**config.mk**
```make
export PLATFORM = asap7
export DESIGN_NAME = vend_ctrl_multi
export DESIGN_NICKNAME = d
export VERILOG_FILES = /design/src/rtl/vend_ctrl_multi.sv
export SDC_FILE = /design/constraint.sdc
export NUM_CORES = 1
export LEC_CHECK = 0
export BUFFER_PORTS_ARGS = -buffer_cell BUFx2_ASAP7_75t_R
export CAP_MARGIN = 20
export CORE_ASPECT_RATIO = 0.6
export CORE_UTILIZATION = 55
export CORNER = WC
export CTS_CLUSTER_DIAMETER = 40
export CTS_CLUSTER_SIZE = 10
export DETAILED_ROUTE_END_ITERATION = 16
export PLACE_DENSITY = 0.79
export SYNTH_ARGS = -nofsm -noshare
export SYNTH_HDL_FRONTEND = slang
export SYNTH_SLANG_ARGS = --single-unit
```
**constraint.sdc**
```tcl
# times in ps, capacitances in fF
create_clock -name clk_i -period 840 [get_ports clk_i]
set_input_delay 84 -clock clk_i [delete_from_list [all_inputs] [get_ports clk_i]]
set_output_delay 84 -clock clk_i [all_outputs]
set_load 0.5 [all_outputs]
```
**src/rtl/vend_ctrl_multi.sv**
```systemverilog
// Multi-product vending controller: credit accumulator, per-product stock counters,
// dispenser/hopper valid-ack handshakes and an idle-timeout refund. Values are in Rs10 units.
module vend_ctrl_multi #(
    parameter int unsigned NUM_PROD    = 4,
    parameter int unsigned PRICE_W     = 4,
    parameter int unsigned CREDIT_W    = 6,
    parameter int unsigned MAX_CREDIT  = 10,
    parameter int unsigned STOCK_W     = 4,
    parameter int unsigned STOCK_INIT  = 8,
    parameter int unsigned TIMEOUT_CYC = 1000,
    localparam int unsigned ID_W       = (NUM_PROD > 1) ? $clog2(NUM_PROD) : 1
) (
    input  logic                          clk_i,
    input  logic                          rst_i,
    input  logic [1:0]                    cash_i,
    input  logic                          sel_valid_i,
    input  logic [ID_W-1:0]               sel_id_i,
    input  logic                          cancel_i,
    input  logic [NUM_PROD*PRICE_W-1:0]   price_tbl_i,
    input  logic                          restock_i,
    input  logic [ID_W-1:0]               restock_id_i,
    output logic                          dispense_o,
    output logic [ID_W-1:0]               disp_id_o,
    input  logic                          disp_ack_i,
    output logic                          chg_valid_o,
    output logic [CREDIT_W-1:0]           chg_amt_o,
    input  logic                          chg_ready_i,
    output logic                          coin_reject_o,
    output logic                          sel_err_o,
    output logic [NUM_PROD-1:0]           sold_out_o,
    output logic [CREDIT_W-1:0]           credit_o
);

    localparam int unsigned TMR_W = (TIMEOUT_CYC > 1) ? $clog2(TIMEOUT_CYC) : 1;
    localparam logic [TMR_W-1:0] TMR_LAST = TMR_W'(TIMEOUT_CYC - 1);

    typedef enum logic [1:0] {StIdle, StCredit, StVend, StChange} state_e;

    state_e                state_q, state_d;
    logic [CREDIT_W-1:0]   credit_q, credit_d;
    logic [TMR_W-1:0]      timer_q, timer_d;
    logic [STOCK_W-1:0]    stock_q [NUM_PROD];
    logic [STOCK_W-1:0]    stock_d [NUM_PROD];
    logic                  dispense_q, dispense_d;
    logic [ID_W-1:0]       disp_id_q, disp_id_d;
    logic                  chg_valid_q, chg_valid_d;
    logic [CREDIT_W-1:0]   chg_amt_q, chg_amt_d;
    logic                  coin_reject_q, coin_reject_d;
    logic                  sel_err_q, sel_err_d;
    logic [NUM_PROD-1:0]   sold_out_q, sold_out_d;

    logic                  coin;
    logic [CREDIT_W:0]     coin_val;
    logic [CREDIT_W:0]     credit_sum;
    logic                  coin_fits;
    logic [PRICE_W-1:0]    sel_price;
    logic [CREDIT_W-1:0]   sel_price_ext;
    logic                  sel_ok;

    always_comb begin
        coin_val = '0;
        unique case (cash_i)
            2'b01:   coin_val = (CREDIT_W+1)'(1);
            2'b10:   coin_val = (CREDIT_W+1)'(2);
            2'b11:   coin_val = (CREDIT_W+1)'(5);
            default: coin_val = '0;
        endcase
    end

    // One extra bit on the sum so an over-limit coin can never wrap into range.
    assign coin          = (cash_i != 2'b00);
    assign credit_sum    = {1'b0, credit_q} + coin_val;
    assign coin_fits     = (credit_sum <= (CREDIT_W+1)'(MAX_CREDIT));
    assign sel_price     = price_tbl_i[sel_id_i*PRICE_W +: PRICE_W];
    assign sel_price_ext = CREDIT_W'(sel_price);
    assign sel_ok        = (stock_q[sel_id_i] != '0) && (credit_q >= sel_price_ext);

    always_comb begin
        state_d       = state_q;
        credit_d      = credit_q;
        timer_d       = timer_q;
        stock_d       = stock_q;
        dispense_d    = dispense_q;
        disp_id_d     = disp_id_q;
        chg_valid_d   = chg_valid_q;
        chg_amt_d     = chg_amt_q;
        coin_reject_d = 1'b0;
        sel_err_d     = 1'b0;

        unique case (state_q)
            StIdle, StCredit: begin
                if (restock_i && (state_q == StIdle)) begin
                    stock_d[restock_id_i] = STOCK_W'(STOCK_INIT);
                end
                if (cancel_i && (state_q == StCredit)) begin
                    coin_reject_d = coin;
                    state_d       = StChange;
                    chg_valid_d   = 1'b1;
                    chg_amt_d     = credit_q;
                    timer_d       = '0;
                end else if (sel_valid_i) begin
                    coin_reject_d = coin;
                    if (sel_ok) begin
                        credit_d   = credit_q - sel_price_ext;
                        disp_id_d  = sel_id_i;
                        dispense_d = 1'b1;
                        state_d    = StVend;
                        timer_d    = '0;
                    end else begin
                        sel_err_d = 1'b1;
                        timer_d   = '0;
                    end
                end else if (coin && coin_fits && !cancel_i) begin
                    credit_d = credit_sum[CREDIT_W-1:0];
                    state_d  = StCredit;
                    timer_d  = '0;
                end else begin
                    coin_reject_d = coin;
                    if (state_q == StCredit) begin
                        if (timer_q == TMR_LAST) begin
                            state_d     = StChange;
                            chg_valid_d = 1'b1;
                            chg_amt_d   = credit_q;
                            timer_d     = '0;
                        end else begin
                            timer_d = timer_q + TMR_W'(1);
                        end
                    end
                end
            end
            StVend: begin
                coin_reject_d = coin;
                if (disp_ack_i) begin
                    dispense_d = 1'b0;
                    if (stock_q[disp_id_q] != '0) begin
                        stock_d[disp_id_q] = stock_q[disp_id_q] - STOCK_W'(1);
                    end
                    if (credit_q != '0) begin
                        state_d     = StChange;
                        chg_valid_d = 1'b1;
                        chg_amt_d   = credit_q;
                    end else begin
                        state_d = StIdle;
                    end
                end
            end
            StChange: begin
                coin_reject_d = coin;
                if (chg_ready_i && chg_valid_q) begin
                    chg_valid_d = 1'b0;
                    chg_amt_d   = '0;
                    credit_d    = '0;
                    state_d     = StIdle;
                end
            end
            default: state_d = StIdle;
        endcase

        for (int i = 0; i < NUM_PROD; i++) begin
            sold_out_d[i] = (stock_d[i] == '0);
        end
    end

    always_ff @(posedge clk_i) begin
        if (rst_i) begin
            state_q       <= StIdle;
            credit_q      <= '0;
            timer_q       <= '0;
            dispense_q    <= 1'b0;
            disp_id_q     <= '0;
            chg_valid_q   <= 1'b0;
            chg_amt_q     <= '0;
            coin_reject_q <= 1'b0;
            sel_err_q     <= 1'b0;
            sold_out_q    <= '0;
            for (int i = 0; i < NUM_PROD; i++) begin
                stock_q[i] <= STOCK_W'(STOCK_INIT);
            end
        end else begin
            state_q       <= state_d;
            credit_q      <= credit_d;
            timer_q       <= timer_d;
            dispense_q    <= dispense_d;
            disp_id_q     <= disp_id_d;
            chg_valid_q   <= chg_valid_d;
            chg_amt_q     <= chg_amt_d;
            coin_reject_q <= coin_reject_d;
            sel_err_q     <= sel_err_d;
            sold_out_q    <= sold_out_d;
            stock_q       <= stock_d;
        end
    end

    assign dispense_o    = dispense_q;
    assign disp_id_o     = disp_id_q;
    assign chg_valid_o   = chg_valid_q;
    assign chg_amt_o     = chg_amt_q;
    assign coin_reject_o = coin_reject_q;
    assign sel_err_o     = sel_err_q;
    assign sold_out_o    = sold_out_q;
    assign credit_o      = credit_q;

endmodule

```
; After elaboration in Yosys (flattened, before gate mapping)
; Index checks and enable logic that the tools add are counted.
[totals]
ff_bits = 50
inputBits = 29
output_inout_bits = 22
word_cells = 151
[op_classes]
addsub = 4
n_lt_le_gt_ge = 7
eq_ne = 22
n_shift = 1
n_mux = 64
bitwise = 9
n_reduce_logical = 30
[ops]
columns = operator, n
row1 = 2-to-1 mux 6 bit, 12
row2 = 2-to-1 mux 10 bit, 5
row3 = 2-to-1 mux 16 bit, 3
row4 = one-hot mux 16 bit (2 select lines), 1
row5 = 2-to-1 mux 4 bit, 6
row6 = 2-to-1 mux 2 bit, 9
row7 = "inequality test 3 bit, second input constant", 6
row8 = one-hot mux 6 bit (3 select lines), 1
row9 = binary-select mux 4 bit (select 2 bit), 2
row10 = bitwise mux 16 bit, 1
row11 = demux 4 bit (select 2 bit), 2
row12 = logical NOT 4 bit, 4
row13 = 2-to-1 mux 1 bit, 16
row14 = indexed part select 16 x 5 -> 4 bit, 1
row15 = AND reduction 5 bit, 3
row16 = bitwise AND 12 bit, 1
row17 = "inequality test 2 bit, second input constant", 6
row18 = NOT 12 bit, 1
row19 = one-hot mux 6 bit (2 select lines), 1
row20 = nonzero test 4 bit, 3
row21 = "adder 10 x 1 -> 10 bit, second input constant", 1
row22 = "equality test 10 bit, second input constant", 1
row23 = "inequality test 5 bit, second input constant", 2
row24 = ">= comparator 3 bit, second input constant", 3
row25 = 26 further kinds, 46

; Logic depth before layout (Yosys ltp)
; Gate-level depths: netlist of run 1.
[depth]
depth_word = 10
ltp_mapped = 14
depth_no_buf = 12

; Worst setup path after synthesis of run 1
; Ideal clock, no wire load.
[synth_path]
path_type = register -> register
from = reg credit_q[0] (netlist: credit_o[0])
to = reg timer_q[0]
setup_time_ps = 7.9
arrival_ps = 678.1
required_time_ps = 832.1
setup_slack_ps = 154.0
path_stages_with_launch = 15
n_path_buf = 3
cell_sequence = DFFHQNx1 -> BUFx3 -> INVx1 -> NAND2x1 -> OA21x2 -> NOR2x1 -> FAx1 -> OA211x2 -> OA211x2 -> AOI211x1 -> OA211x2 -> BUFx6f -> OR2x2 -> OA211x2 -> BUFx6f
[synth_between]
elab_chain_len = 7
[synth_rtl]
columns = item, line
row1 = from (decl), 40  ; logic [CREDIT_W-1:0] credit_q, credit_d;
row2 = from (signal assigned), 181  ; credit_q <= credit_d;
row3 = adder 6 x 7 -> 7 bit *, 72  ; assign credit_sum = {1'b0, credit_q} + coin_val;
row4 = <= comparator 7 x 4 -> 1 bit *, 73  ; assign coin_fits = (credit_sum <= (CREDIT_W+1)'(MAX_CREDIT));
row5 = logical AND 1 bit * (2 in a row), 113  ; end else if (coin && coin_fits && !cancel_i) begin
row6 = 2-to-1 mux 10 bit, 113
row7 = 2-to-1 mux 10 bit, 101  ; end else if (sel_valid_i) begin
row8 = 2-to-1 mux 10 bit, 95  ; if (cancel_i && (state_q == StCredit)) begin
row9 = to (signal assigned), 182  ; timer_q <= timer_d;
row10 = to (decl), 41  ; logic [TMR_W-1:0] timer_q, timer_d;
; Every way passes the cells marked *; elsewhere a longest branch is shown, timed or not.
; A chain may end at the register's enable or synchronous reset.

; Final worst setup path of run 1
[layout_path]
from = reg credit_q[0] (netlist: credit_o[0])
to = reg credit_q[1] (netlist: credit_o[1])
[layout_between]
elab_chain_len = 6
[layout_rtl]
columns = item, line
row1 = adder 6 x 7 -> 7 bit, 72
row2 = <= comparator 7 x 4 -> 1 bit, 73
row3 = logical AND 1 bit (2 in a row), 113
row4 = inequality test 3 bit (no source line), --
row5 = AND reduction 5 bit (no source line), --
; Several ways; a longest one is shown, not always the timed one. The select of a mux whose other input is x is not followed.

==> impl_metrics.prom, run 1 <==
# TYPE chip_impl_metric gauge
chip_impl_metric{name="wl_m3",unit="µm"} 454
chip_impl_metric{name="avgRoutedWirePerCell",unit="µm"} 1.98
chip_impl_metric{name="slew_at_the_pin_closest_to_its_max_slew_limit",unit="ps"} 253
chip_impl_metric{name="grt_pass1_vias",unit=""} 3690
chip_impl_metric{name="post_synth_inst_count",unit=""} 462
chip_impl_metric{name="die-height",unit="µm"} 9.65
chip_impl_metric{name="core_area",unit="µm²"} 95.9
chip_impl_metric{name="clk_pin_slew",unit="ps"} 43
chip_impl_metric{name="worst_slew_margin_rel",unit=""} 0.209
chip_impl_metric{name="place_hpwl",unit="µm"} 827
chip_impl_info{name="crit_type",value="flop to flop"} 1
chip_impl_info{name="run_status",value="finished, final reports clean"} 1
chip_impl_metric{name="postCtsResizedCells",unit=""} 0
chip_impl_metric{name="die_width",unit="µm"} 14.8
chip_impl_metric{name="fmax",unit="MHz"} 1420
chip_impl_metric{name="vias_per_cell",unit=""} 7.59
chip_impl_metric{name="tns",unit="ps"} 0
chip_impl_metric{name="ioPinCount",unit=""} 51
chip_impl_metric{name="buffer_ports.inserted",unit=""} 50
chip_impl_metric{name="globalplace.congestion",unit=""} 0.580
chip_impl_metric{name="cts_made_buffers",unit=""} 5
chip_impl_info{name="synth_top_cells_by_area",value="DFFHQNx1 (27%), OA21x2 (9.7%), OA211x2 (5.6%)"} 1
chip_impl_metric{name="regToRegSetupSlack",unit="ps"} 136
chip_impl_metric{name="synth-seq-cells",unit=""} 50
chip_impl_metric{name="clock_sink_count",unit=""} 50
chip_impl_metric{name="timing.clock.skew",unit="ps"} 6.02
chip_impl_metric{name="report.final.setup_viol",unit=""} 0
chip_impl_info{name="worst_setup_path_startpoint",value="credit_o[0]"} 1
chip_impl_info{name="tritoncts",value="done"} 1
chip_impl_metric{name="insertedDiodeCount",unit=""} 0
chip_impl_metric{name="htree_num_levels",unit=""} 2
chip_impl_metric{name="final_min_period_over_clock_period",unit=""} 0.838
chip_impl_metric{name="synthesis.area_per_instance",unit="µm²"} 0.116
chip_impl_info{name="synth_ff_type",value="DFFHQNx1"} 1
chip_impl_metric{name="cp_data_arrival_time",unit="ps"} 774
chip_impl_metric{name="drtPass1Iterations",unit=""} 4
chip_impl_info{name="cts-root-buf",value="BUFx4"} 1
chip_impl_metric{name="final_nets",unit=""} 519
chip_impl_metric{name="global_route_wire_length_before_repair",unit="µm"} 1750
chip_impl_metric{name="synth.yosys.warnings",unit=""} 1
chip_impl_metric{name="worst_ir_drop_on_vdd",unit="mV"} 1.50
chip_impl_metric{name="fp.dieArea",unit="µm²"} 142
chip_impl_metric{name="hold_buf_count_cts",unit=""} 0
chip_impl_metric{name="post_synthesis_instance_area",unit="µm²"} 53.7
chip_impl_info{name="synth_largest_area_cell",value="DFFHQNx1"} 1
chip_impl_metric{name="m4WireLength",unit="µm"} 151
chip_impl_metric{name="cts_buffer_depth",unit=""} 2
chip_impl_metric{name="insertion_delay",unit="ps"} 85
chip_impl_metric{name="static-leakage-power",unit="nW"} 728
chip_impl_metric{name="detailedRoute.firstIterationViolations",unit=""} 79
chip_impl_metric{name="detail-route-antenna-nets",unit=""} 0
chip_impl_metric{name="power_density",unit="mW/mm²"} 4290
chip_impl_metric{name="cap_violations",unit=""} 0
chip_impl_info{name="timing.critical_path.from_type",value="flop"} 1
chip_impl_metric{name="grt_use_total",unit=""} 0.0960
chip_impl_metric{name="synth-seq-area-share",unit=""} 0.272
chip_impl_metric{name="postRouteWirelength",unit="µm"} 1080
chip_impl_metric{name="report.final.hold_viol_count",unit=""} 0
chip_impl_metric{name="synth.lib_cells_used.distinct",unit=""} 40
chip_impl_metric{name="drive_gt1_frac",unit=""} 0.383
chip_impl_metric{name="layout.filler_cells",unit=""} 536
chip_impl_metric{name="async_reset_ff_frac",unit=""} 0
chip_impl_metric{name="m2_length",unit="µm"} 451
chip_impl_metric{name="timing.reg2reg.worst_path_depth",unit=""} 12
chip_impl_info{name="reg2reg_to",value="credit_o[1]"} 1
chip_impl_metric{name="synth_top_area_share",unit=""} 0.272
chip_impl_metric{name="largest_net_degree_at_the_start_of_global_routing",unit=""} 22
chip_impl_info{name="crit_path_end",value="credit_o[1]"} 1
chip_impl_info{name="min-delay-path-class",value="primary input to flop"} 1
chip_impl_metric{name="fin_crit",unit="ps"} 704
chip_impl_metric{name="post_cts.repair.setup_buffers",unit=""} 0
chip_impl_metric{name="drcViolationCount",unit=""} 0
chip_impl_metric{name="effective_utilization_at_floorplan",unit=""} 0.560
chip_impl_metric{name="globalRouteOverflowTotal",unit=""} 0
chip_impl_metric{name="final_max_slew_viol_count",unit=""} 0
chip_impl_metric{name="route.vias.total",unit=""} 4130
chip_impl_metric{name="row_count",unit=""} 28
chip_impl_info{name="timing.critical_path.to_type",value="flop"} 1
chip_impl_metric{name="syn-num-nets",unit=""} 494
chip_impl_info{name="rsz_0062_raised_after_global_routing",value="false"} 1
chip_impl_metric{name="overall_power_after_layout",unit="W"} 0.000245
chip_impl_metric{name="area_growth_syn_to_layout",unit="%"} 6.25
chip_impl_metric{name="worstPathMaxFanout",unit=""} 11
chip_impl_metric{name="worstPathRequired",unit="ps"} 910
chip_impl_info{name="critical_path.reg2reg.startpoint",value="credit_o[0]"} 1
-- cell families (layout without fill, tap and decap cells) --
kind of cell / count (synthesis) / in the layout / share of synthesized area
xor gates and xnor gates: 8 / 8 / 0.0242
adders and majority gates: 4 / 4 / 0.0139
AOI/OAI and AO/OA: 133 / 133 / 0.295
and+or+nand+nor: 167 / 167 / 0.283
DFF: 50 / 50 / 0.272
buffers and inverters: 100 / 126 / 0.112
-- layout make-up --
| type | instances | area (µm²) | share of cell area |
|---|---|---|---|
| clock buffer | 8 | 0.904 | 0.0158 |
| timing repair buffer | 53 | 3.86 | 0.0677 |
| multi-input combinational | 312 | 33.1 | 0.580 |
| inverter | 65 | 2.99 | 0.0524 |
| sequential | 50 | 14.6 | 0.256 |
| tap | 56 | 1.63 | 0.0286 |
-- flip-flops by register name, summed over array words and instances, names as in the netlist --
| register | count |
|---|---|
| state_q | 2 |
| coin_reject_o | 1 |
| sold_out_o | 4 |
| chg_amt_o | 6 |
| credit_o | 6 |
| dispense_o | 1 |
| timer_q | 10 |
| sel_err_o | 1 |
| chg_valid_o | 1 |
| stock_q | 16 |
| disp_id_o | 2 |
-- cells in the final DEF, fill, tap and decap left out, types with 2 or more instances in the layout --
| cell type | n |
|---|---|
| AND2x2 | 17 |
| AND3x1 | 29 |
| AND4x1 | 14 |
| AND5x1 | 3 |
| AO21x1 | 14 |
| AO221x1 | 5 |
| AO31x2 | 2 |
| AOI211x1 | 6 |
| AOI21x1 | 7 |
| AOI22x1 | 2 |
| BUFx2 | 54 |
| BUFx4 | 5 |
| DFFHQNx1 | 50 |
| FAx1 | 3 |
| INVx1 | 60 |
| INVx2 | 2 |
| INVx3 | 2 |
| NAND2x1 | 31 |
| NOR2x1 | 31 |
| NOR3x1 | 2 |
| OA211x2 | 26 |
| OA21x2 | 51 |
| OA31x2 | 4 |
| OAI21x1 | 10 |
| OAI22x1 | 2 |
| OR2x2 | 9 |
| OR3x1 | 21 |
| OR4x1 | 9 |
| XNOR2x2 | 6 |
-- synth_stat cells, types with 3 or more instances --
| cell | instances |
|---|---|
| INVx1 | 60 |
| OA21x2 | 51 |
| DFFHQNx1 | 50 |
| NAND2x1 | 31 |
| NOR2x1 | 31 |
| AND3x1 | 29 |
| OA211x2 | 26 |
| OR3x1 | 21 |
| BUFx2 | 19 |
| AND2x2 | 17 |
| AND4x1 | 14 |
| AO21x1 | 14 |
| OAI21x1 | 10 |
| BUFx3 | 9 |
| OR2x2 | 9 |
| OR4x1 | 9 |
| AOI21x1 | 7 |
| AOI211x1 | 6 |
| XNOR2x2 | 6 |
| AO221x1 | 5 |
| BUFx4f | 5 |
| OA31x2 | 4 |
| AND5x1 | 3 |
| FAx1 | 3 |
-- worst min-delay path by stage --
stage,start,slack (ps),cells past startpoint,to
after floorplan,credit_o[5],93,1,credit_o[5]
after global placement,credit_o[5],108,1,credit_o[5]
after detailed placement,credit_o[5],108,1,credit_o[5]
after CTS,restock_id_i[1],66,4,stock_q[3]
after global routing,restock_id_i[1],69,4,stock_q[3]
final,restock_id_i[1],69,4,stock_q[3]
-- report_power, final --
group	leakage, nW	internal (W)	switching [W]
combinational	581	0.0000582	0.0000685
sequential	132	0.0000698	0.0000148
clock	15.3	0.0000149	0.0000177
total	728	0.000143	0.000101
-- worst max-delay path, stage by stage, from the launching register on --
cell and delay [ps]:
DFFHQNx1 116, INVx1 49, NAND2x1 29, OA21x2 40, NOR2x1 20, FAx1 78, OA211x2 65, OA211x2 51
OR2x2 38, AND4x1 41, OA21x2 66, AND4x1 58, OA21x2 32
-- routing by layer --
metal,GRT usage,vias to the layer above,part of all wire
M7,0,-,0
M6,0,0,0
M5,0.0179,0,0.019
M2,0.245,2191,0.42
M4,0.0430,27,0.14
M1,-,1629,-
M3,0.163,283,0.42
-- metrics by stage --
| stage | setup slack [ps] | instances | instance area [µm²] | hold slack (ps) | util |
|---|---|---|---|---|---|
| 2_1_floorplan | 154 | 462 | 53.7 | 93.5 | - |
| 3_3_place_gp | 158 | 536 | 56.1 | 108 | 0.585 |
| 3_5_place_dp | 144 | 536 | 56.1 | 108 | 0.585 |
| 4_1_cts | 142 | 544 | 57.0 | 65.5 | 0.595 |
| 5_1_grt | 111 | 544 | 57.0 | 69.3 | 0.595 |
| 6_report | 136 | 544 | 57.0 | 68.9 | 0.595 |
Note: power is estimated with default switching activity, not from simulation.
==> run 2, diff against run 1 <==
Settings changed: ABC_AREA set to 1, PLACE_DENSITY 0.79 to 0.78.
Clock period 840 ps to 677 ps, I/O delays scaled along.
==> run 2 against run 1 <==
Compared with the run above:
- combinational power rose by 93%
- routed wire length rose by 9.9%
- setup slack got worse by 100 ps
- clock skew rose by 1.6 ps
- final cell count rose by 13%
- register-to-register slack got worse by 100 ps
- synthesized cell count rose by 10%
- critical endpoint unchanged
- largest power group unchanged
==> impl_metrics.prom, run 2 <==
# TYPE chip_impl_metric gauge
chip_impl_info{name="synth_ff_type",value="DFFHQNx1"} 1
chip_impl_metric{name="report.final.setup_viol",unit=""} 0
chip_impl_metric{name="layout.filler_cells",unit=""} 581
chip_impl_metric{name="cap_violations",unit=""} 0
chip_impl_metric{name="ioPinCount",unit=""} 51
chip_impl_info{name="rsz_0062_raised_after_global_routing",value="false"} 1
chip_impl_metric{name="synth-seq-cells",unit=""} 50
chip_impl_metric{name="m4WireLength",unit="µm"} 166
chip_impl_metric{name="detailedRoute.firstIterationViolations",unit=""} 82
chip_impl_metric{name="hold_buf_count_cts",unit=""} 0
chip_impl_metric{name="synthesis.area_per_instance",unit="µm²"} 0.115
chip_impl_metric{name="drcViolationCount",unit=""} 0
chip_impl_metric{name="die_width",unit="µm"} 15.3
chip_impl_metric{name="final_core_utilization",unit=""} 0.612
chip_impl_info{name="synth_top_cells_by_area",value="DFFHQNx1 (25%), AOI21x1 (13%), NAND2x1 (11%)"} 1
chip_impl_info{name="cts-root-buf",value="BUFx4"} 1
chip_impl_info{name="timing.critical_path.to_type",value="flop"} 1
chip_impl_metric{name="tns",unit="ps"} 0
chip_impl_metric{name="cts_buffer_depth",unit=""} 2
chip_impl_metric{name="post_synth_inst_count",unit=""} 508
chip_impl_info{name="layout_common_cells",value="INVx1 (75), NAND2x1 (75), BUFx2 (67), AOI21x1 (65), DFFHQNx1 (50)"} 1
chip_impl_metric{name="fin_crit",unit="ps"} 644
chip_impl_metric{name="grt_use_total",unit=""} 0.0975
chip_impl_info{name="netlist_top_cells_count",value="INVx1 (76), NAND2x1 (75), AOI21x1 (65)"} 1
chip_impl_metric{name="synth_xor_area_frac",unit=""} 0.0250
chip_impl_metric{name="final_max_slew_viol_count",unit=""} 0
chip_impl_metric{name="largest_net_degree_at_the_start_of_global_routing",unit=""} 34
chip_impl_metric{name="global_route_wire_length_before_repair",unit="µm"} 1920
chip_impl_info{name="timing.critical_path.from_type",value="flop"} 1
chip_impl_metric{name="synth-compound-area-share",unit=""} 0.262
chip_impl_metric{name="syn-num-nets",unit=""} 540
chip_impl_metric{name="die-height",unit="µm"} 9.98
chip_impl_metric{name="drive_gt1_frac",unit=""} 0.243
chip_impl_metric{name="worstPathMaxFanout",unit=""} 8
chip_impl_metric{name="fp.dieArea",unit="µm²"} 153
chip_impl_metric{name="pwr-share-comb",unit=""} 0.620
chip_impl_metric{name="seq_area",unit="µm²"} 14.6
chip_impl_metric{name="grt_pass1_vias",unit=""} 3979
chip_impl_metric{name="htree_num_levels",unit=""} 2
chip_impl_metric{name="post_synthesis_instance_area",unit="µm²"} 58.4
chip_impl_metric{name="insertion_delay",unit="ps"} 86
chip_impl_metric{name="post_cts.repair.setup_buffers",unit=""} 0
chip_impl_metric{name="synth.yosys.warnings",unit=""} 1
chip_impl_info{name="min-delay-path-class",value="primary input to flop"} 1
chip_impl_metric{name="async_reset_ff_frac",unit=""} 0
chip_impl_metric{name="worst_ir_drop_on_vdd",unit="mV"} 2.05
chip_impl_metric{name="globalplace.congestion",unit=""} 0.577
chip_impl_metric{name="core_area",unit="µm²"} 104
chip_impl_metric{name="clock_sink_count",unit=""} 50
chip_impl_metric{name="route.vias.total",unit=""} 4402
chip_impl_metric{name="power.internal",unit="W"} 0.000206
chip_impl_metric{name="report.final.hold_viol_count",unit=""} 0
chip_impl_metric{name="vias_per_cell",unit=""} 7.13
chip_impl_info{name="critical_path_cell_by_cell",value="NAND2x1, NAND2x2, NOR2x1, FAx1, NOR2x1, INVx1, AND4x1, OAI21x1, BUFx2, AO21x1, NOR2x2, OAI21x1, AOI21x1"} 1
chip_impl_metric{name="fmax",unit="MHz"} 1550
chip_impl_metric{name="postRouteWirelength",unit="µm"} 1190
chip_impl_metric{name="globalRouteOverflowTotal",unit=""} 0
chip_impl_metric{name="pwr-share-seq",unit=""} 0.294
chip_impl_metric{name="largest_register_ffs",unit=""} 16
chip_impl_metric{name="layout.cells.non_filler",unit=""} 617
chip_impl_metric{name="final_min_period_over_clock_period",unit=""} 0.951
chip_impl_metric{name="yosys.area_share.simple",unit=""} 0.347
chip_impl_metric{name="total_switching_power",unit="W"} 0.000189
chip_impl_metric{name="synth.lib_cells_used.distinct",unit=""} 39
chip_impl_metric{name="effective_utilization_at_floorplan",unit=""} 0.564
chip_impl_metric{name="cts_made_buffers",unit=""} 5
chip_impl_metric{name="detail-route-antenna-nets",unit=""} 0
chip_impl_metric{name="final_nets",unit=""} 591
chip_impl_metric{name="synth_top_area_share",unit=""} 0.250
chip_impl_metric{name="static-leakage-power",unit="nW"} 743
chip_impl_metric{name="adder_and_majority_gate_portion_of_the_synthesized_area",unit=""} 0.0105
chip_impl_metric{name="power.clock.fraction",unit=""} 0.086
chip_impl_metric{name="timing.clock.skew",unit="ps"} 7.61
chip_impl_metric{name="total_area_of_multi_input_combinational_cells",unit="µm²"} 37.6
chip_impl_metric{name="power_density",unit="mW/mm²"} 6250
chip_impl_metric{name="postCtsResizedCells",unit=""} 0
chip_impl_metric{name="worst_slew_margin_rel",unit=""} 0.214
chip_impl_metric{name="place_hpwl",unit="µm"} 964
chip_impl_info{name="crit_slowest_cell",value="DFFHQNx1"} 1
chip_impl_metric{name="placed_cells",unit=""} 610
chip_impl_metric{name="avgRoutedWirePerCell",unit="µm"} 1.92
chip_impl_metric{name="drtPass1Iterations",unit=""} 4
chip_impl_metric{name="switching_share",unit=""} 0.479
chip_impl_metric{name="worstPathRequired",unit="ps"} 745
chip_impl_info{name="count_leader_synth",value="INVx1"} 1
chip_impl_info{name="largest_family_of_logic_cells_by_synthesized_area",value="simple AND/OR/NAND/NOR gates"} 1
chip_impl_metric{name="buffer_ports.inserted",unit=""} 50
chip_impl_info{name="top_register",value="stock_q"} 1
chip_impl_metric{name="wl_m3",unit="µm"} 498
chip_impl_info{name="run_status",value="finished, final reports clean"} 1
chip_impl_metric{name="m2_length",unit="µm"} 501
chip_impl_info{name="top_regs",value="stock_q (16), timer_q (10)"} 1
chip_impl_metric{name="slew_at_the_pin_closest_to_its_max_slew_limit",unit="ps"} 251
chip_impl_info{name="synth_largest_area_cell",value="DFFHQNx1"} 1
chip_impl_metric{name="timing.critical_path.slowest_cell_delay",unit="ps"} 98
chip_impl_metric{name="row_count",unit=""} 29
chip_impl_info{name="tritoncts",value="done"} 1
chip_impl_metric{name="clk_pin_slew",unit="ps"} 44
chip_impl_metric{name="cp_data_arrival_time",unit="ps"} 711
chip_impl_metric{name="area_growth_syn_to_layout",unit="%"} 8.54
chip_impl_metric{name="insertedDiodeCount",unit=""} 0
chip_impl_metric{name="synth-seq-area-share",unit=""} 0.250
chip_impl_info{name="crit_type",value="flop to flop"} 1
[run 2: worst max-delay path: cells and delay by family, from the launching register on]
| family | cells | cell delay, ps |
|---|---|---|
| AOI/OAI and AO/OA | 4 | 145 |
| adders and majority gates | 1 | 51 |
| buffers and inverters | 2 | 91 |
| DFF | 1 | 98 |
| and+or+nand+nor | 6 | 237 |
[run 2: worst paths after layout]
| check | start | to | slack (ps) | cells past startpoint |
|---|---|---|---|---|
| worst max-delay path | credit_o[0] | credit_o[1] | 33 | 13 |
| worst min-delay path | rst_i | timer_q[7] | 27 | 2 |
| worst min register to register | timer_q[3] | timer_q[3] | 83 | 1 |
| worst max register to register | credit_o[0] | credit_o[1] | 33 | 13 |
[run 2: final cells by class]
type | instances | area share
Clock buffer | 7 | 0.0104
Inverter | 84 | 0.0644
Multi-Input combinational cell | 353 | 0.594
Sequential cell | 50 | 0.230
Tap cell | 58 | 0.0267
Timing Repair Buffer | 65 | 0.0748
[run 2: logic make-up (layout without fill, tap and decap cells)]
kind of cell	count (synthesis)	in the layout
buffers and inverters	105	156
AO/OA/AOI/OAI	133	133
XOR/XNOR	9	9
adder cells (fa/ha/maj)	3	3
flip-flops	50	50
AND/OR/NAND/NOR	208	208
[run 2: per-stage QoR]
step / hold slack (ps) / area (µm²) / worst slack, ps / power, W
3_3_place_gp: 84.0 / 62.7 / 32.5 / 0.000361
3_5_place_dp: 84.0 / 62.7 / 11.0 / 0.000363
4_1_cts: 26.5 / 63.4 / 41.3 / 0.000395
5_1_grt: 25.3 / 63.4 / 12.3 / 0.000410
2_1_floorplan: 80.5 / 58.4 / 7.57 / 0.000330
6_report: 26.9 / 63.4 / 33.3 / 0.000396
[run 2: power groups by stage]
stage	clock network, W	logic [W]	registers (W)
after floorplan	0	0.000217	0.000113
after global placement	0	0.000242	0.000119
after detailed placement	0	0.000244	0.000119
after CTS	0.0000342	0.000245	0.000116
after global routing	0.0000361	0.000257	0.000117
final	0.0000341	0.000245	0.000116
[run 2: per-layer routing]
| metal | global-route usage | share of wire | up-vias |
|---|---|---|---|
| M7 | 0 | 0 | - |
| M4 | 0.0312 | 0.14 | 28 |
| M2 | 0.263 | 0.42 | 2339 |
| M5 | 0.0155 | 0.016 | 0 |
| M3 | 0.167 | 0.42 | 300 |
| M6 | 0 | 0 | 0 |
| M1 | - | - | 1735 |
==> run 3, diff against run 2 <==
Settings changed: CAP_MARGIN 20 to not set, HOLD_SLACK_MARGIN set to 6.0, RECOVER_POWER set to 100.
==> run 3 against run 2 <==
Compared with the run above:
- power is 0.85% lower
- clock-buffer cell count did not move
- critical path depth stayed put
- first-iteration DRC count fell by 2.4%
- non-clock buffer count unchanged
- maximum frequency barely moved
- sequential share of layout area rose by 0.15 points
- sequential power about the same
- register-to-register slack hardly changed
- largest cell class unchanged
- highest routed layer unchanged
==> impl_metrics.prom, run 3 (synthesis gave the netlist of run 2 again) <==
# TYPE chip_impl_metric gauge
chip_impl_info{name="run_status",value="finished, final reports clean"} 1
chip_impl_metric{name="insertedDiodeCount",unit=""} 0
chip_impl_metric{name="drive_gt1_frac",unit=""} 0.233
chip_impl_info{name="crit_type",value="flop to flop"} 1
chip_impl_metric{name="avgRoutedWirePerCell",unit="µm"} 1.92
chip_impl_metric{name="tns",unit="ps"} 0
chip_impl_metric{name="slew_at_the_pin_closest_to_its_max_slew_limit",unit="ps"} 240
chip_impl_metric{name="worstPathMaxFanout",unit=""} 7
chip_impl_metric{name="globalRoutem3Util",unit=""} 0.167
chip_impl_metric{name="report.final.hold_viol_count",unit=""} 0
chip_impl_metric{name="row_count",unit=""} 29
chip_impl_metric{name="postCtsResizedCells",unit=""} 0
chip_impl_metric{name="static-leakage-power",unit="nW"} 727
chip_impl_metric{name="total_area_of_multi_input_combinational_cells",unit="µm²"} 37.4
chip_impl_metric{name="final_critical_path_setup_slack",unit="ps"} 33.2
chip_impl_metric{name="report.final.setup_viol",unit=""} 0
chip_impl_metric{name="grt_util_m4",unit=""} 0.0312
chip_impl_metric{name="largest_register_ffs",unit=""} 16
chip_impl_metric{name="cp_data_arrival_time",unit="ps"} 712
chip_impl_info{name="tritoncts",value="done"} 1
chip_impl_metric{name="clk_pin_slew",unit="ps"} 42
chip_impl_info{name="layout_common_cells",value="INVx1 (78), NAND2x1 (78), BUFx2 (67), AOI21x1 (65), DFFHQNx1 (50)"} 1
chip_impl_metric{name="area_growth_syn_to_layout",unit="%"} 7.84
chip_impl_metric{name="effective_utilization_at_floorplan",unit=""} 0.564
chip_impl_info{name="cts-root-buf",value="BUFx4"} 1
chip_impl_metric{name="m2_usage",unit=""} 0.263
chip_impl_metric{name="globalRouteOverflowTotal",unit=""} 0
chip_impl_metric{name="cts_buffer_depth",unit=""} 2
chip_impl_metric{name="timing.clock.skew",unit="ps"} 7.60
chip_impl_info{name="top_register",value="stock_q"} 1
chip_impl_metric{name="cap_violations",unit=""} 0
chip_impl_info{name="critical_path_cell_by_cell",value="BUFx2, INVx1, NAND2x1, AO21x1, NAND2x1, NOR2x2, AOI21x1, NAND2x2, INVx1, AOI21x1, AOI21x1, NAND2x1, NOR2x2"} 1
chip_impl_metric{name="worstPathBufferInverterCount",unit=""} 3
chip_impl_info{name="timing.critical_path.to_type",value="flop"} 1
chip_impl_metric{name="hold_buf_count_cts",unit=""} 0
chip_impl_metric{name="globalplace.congestion",unit=""} 0.577
chip_impl_metric{name="hold-worst-slack",unit="ps"} 28.3
chip_impl_metric{name="final_nets",unit=""} 591
chip_impl_metric{name="htree_num_levels",unit=""} 2
chip_impl_metric{name="layout.cells.non_filler",unit=""} 617
chip_impl_metric{name="detail-route-antenna-nets",unit=""} 0
chip_impl_metric{name="largest_net_degree_at_the_start_of_global_routing",unit=""} 34
chip_impl_metric{name="drtPass1Iterations",unit=""} 4
chip_impl_metric{name="global_route_wire_length_before_repair",unit="µm"} 1920
chip_impl_metric{name="ioPinCount",unit=""} 51
chip_impl_metric{name="power_density",unit="mW/mm²"} 6230
chip_impl_metric{name="fin_crit",unit="ps"} 644
chip_impl_metric{name="post_cts.repair.setup_buffers",unit=""} 0
chip_impl_metric{name="final_max_slew_viol_count",unit=""} 0
chip_impl_metric{name="placed_cells",unit=""} 610
chip_impl_metric{name="fp.dieArea",unit="µm²"} 153
chip_impl_metric{name="detailedRoute.firstIterationViolations",unit=""} 80
chip_impl_info{name="timing.critical_path.from_type",value="flop"} 1
chip_impl_metric{name="fmax",unit="MHz"} 1550
chip_impl_metric{name="worst_ir_drop_on_vdd",unit="mV"} 2.05
chip_impl_info{name="min-delay-path-class",value="primary input to flop"} 1
chip_impl_metric{name="grt_pass1_vias",unit=""} 3979
chip_impl_metric{name="route.vias.total",unit=""} 4376
chip_impl_metric{name="layout.filler_cells",unit=""} 587
chip_impl_metric{name="vias_per_cell",unit=""} 7.09
chip_impl_metric{name="insertion_delay",unit="ps"} 86
chip_impl_info{name="crit_slowest_cell",value="DFFHQNx1"} 1
chip_impl_metric{name="seq_area",unit="µm²"} 14.6
chip_impl_metric{name="grt_use_total",unit=""} 0.0975
chip_impl_metric{name="worst_slew_margin_rel",unit=""} 0.250
chip_impl_metric{name="core_area",unit="µm²"} 104
chip_impl_metric{name="cts_made_buffers",unit=""} 5
chip_impl_metric{name="post-place-ws",unit="ps"} 11.0
chip_impl_metric{name="drcViolationCount",unit=""} 0
chip_impl_metric{name="final_min_period_over_clock_period",unit=""} 0.951
chip_impl_metric{name="place_hpwl",unit="µm"} 964
chip_impl_metric{name="buffer_ports.inserted",unit=""} 50
chip_impl_info{name="critical_path.top_delay_family",value="simple AND/OR/NAND/NOR gates"} 1
chip_impl_info{name="rsz_0062_raised_after_global_routing",value="false"} 1
chip_impl_metric{name="die-height",unit="µm"} 9.98
chip_impl_metric{name="clock_sink_count",unit=""} 50
chip_impl_metric{name="die_width",unit="µm"} 15.3
chip_impl_info{name="top_regs",value="stock_q (16), timer_q (10)"} 1
chip_impl_metric{name="timing.critical_path.slowest_cell_delay",unit="ps"} 79
chip_impl_metric{name="postRouteWirelength",unit="µm"} 1190
chip_impl_metric{name="worstPathRequired",unit="ps"} 745
chip_impl_info{name="gr-max-usage-layer",value="M2"} 1
run 3: changes by cell type in the layout (fill, tap and decap cells not counted):
cell,previous run,this run
INVx11,1,0
INVx5,3,2
NAND2x2,6,3
INVx1,75,78
NAND2x1,75,78
INVx3,1,0
run 3: final timing paths:
check	start	to	slack [ps]	depth (start not counted)
max	disp_id_o[0]	sold_out_o[3]	33	13
min	rst_i	timer_q[7]	28	2
max reg2reg	disp_id_o[0]	sold_out_o[3]	33	13
min reg2reg	timer_q[3]	timer_q[3]	83	1
run 3: metal layers:
metal / vias to the layer above / wire [µm]
M2: 2307 / 499
M3: 306 / 500
M7: - / 0
M4: 28 / 168
M6: 0 / 0
M1: 1735 / -
M5: 0 / 19
run 3: power breakdown:
group | total (W) | switching (W) | internal [W] | leakage, nW
clock network | 0.0000340 | 0.0000212 | 0.0000128 | 10.1
registers | 0.000116 | 0.0000181 | 0.0000977 | 134
logic | 0.000242 | 0.000148 | 0.0000941 | 583
run 3: cell type report:
| cell class | instances | area share |
|---|---|---|
| Timing Repair Buffer | 65 | 0.0753 |
| Multi-Input combinational cell | 353 | 0.595 |
| Inverter | 84 | 0.0611 |
| Clock buffer | 7 | 0.0104 |
| Tap cell | 58 | 0.0269 |
| Sequential cell | 50 | 0.232 |
run 3: through the flow:
stage | util | instance area [µm²] | total power (W)
after global placement | 0.605 | 62.7 | 0.000361
after floorplan | - | 58.4 | 0.000330
after global routing | 0.608 | 63.0 | 0.000407
after detailed placement | 0.605 | 62.7 | 0.000363
after CTS | 0.612 | 63.4 | 0.000395
final | 0.608 | 63.0 | 0.000392
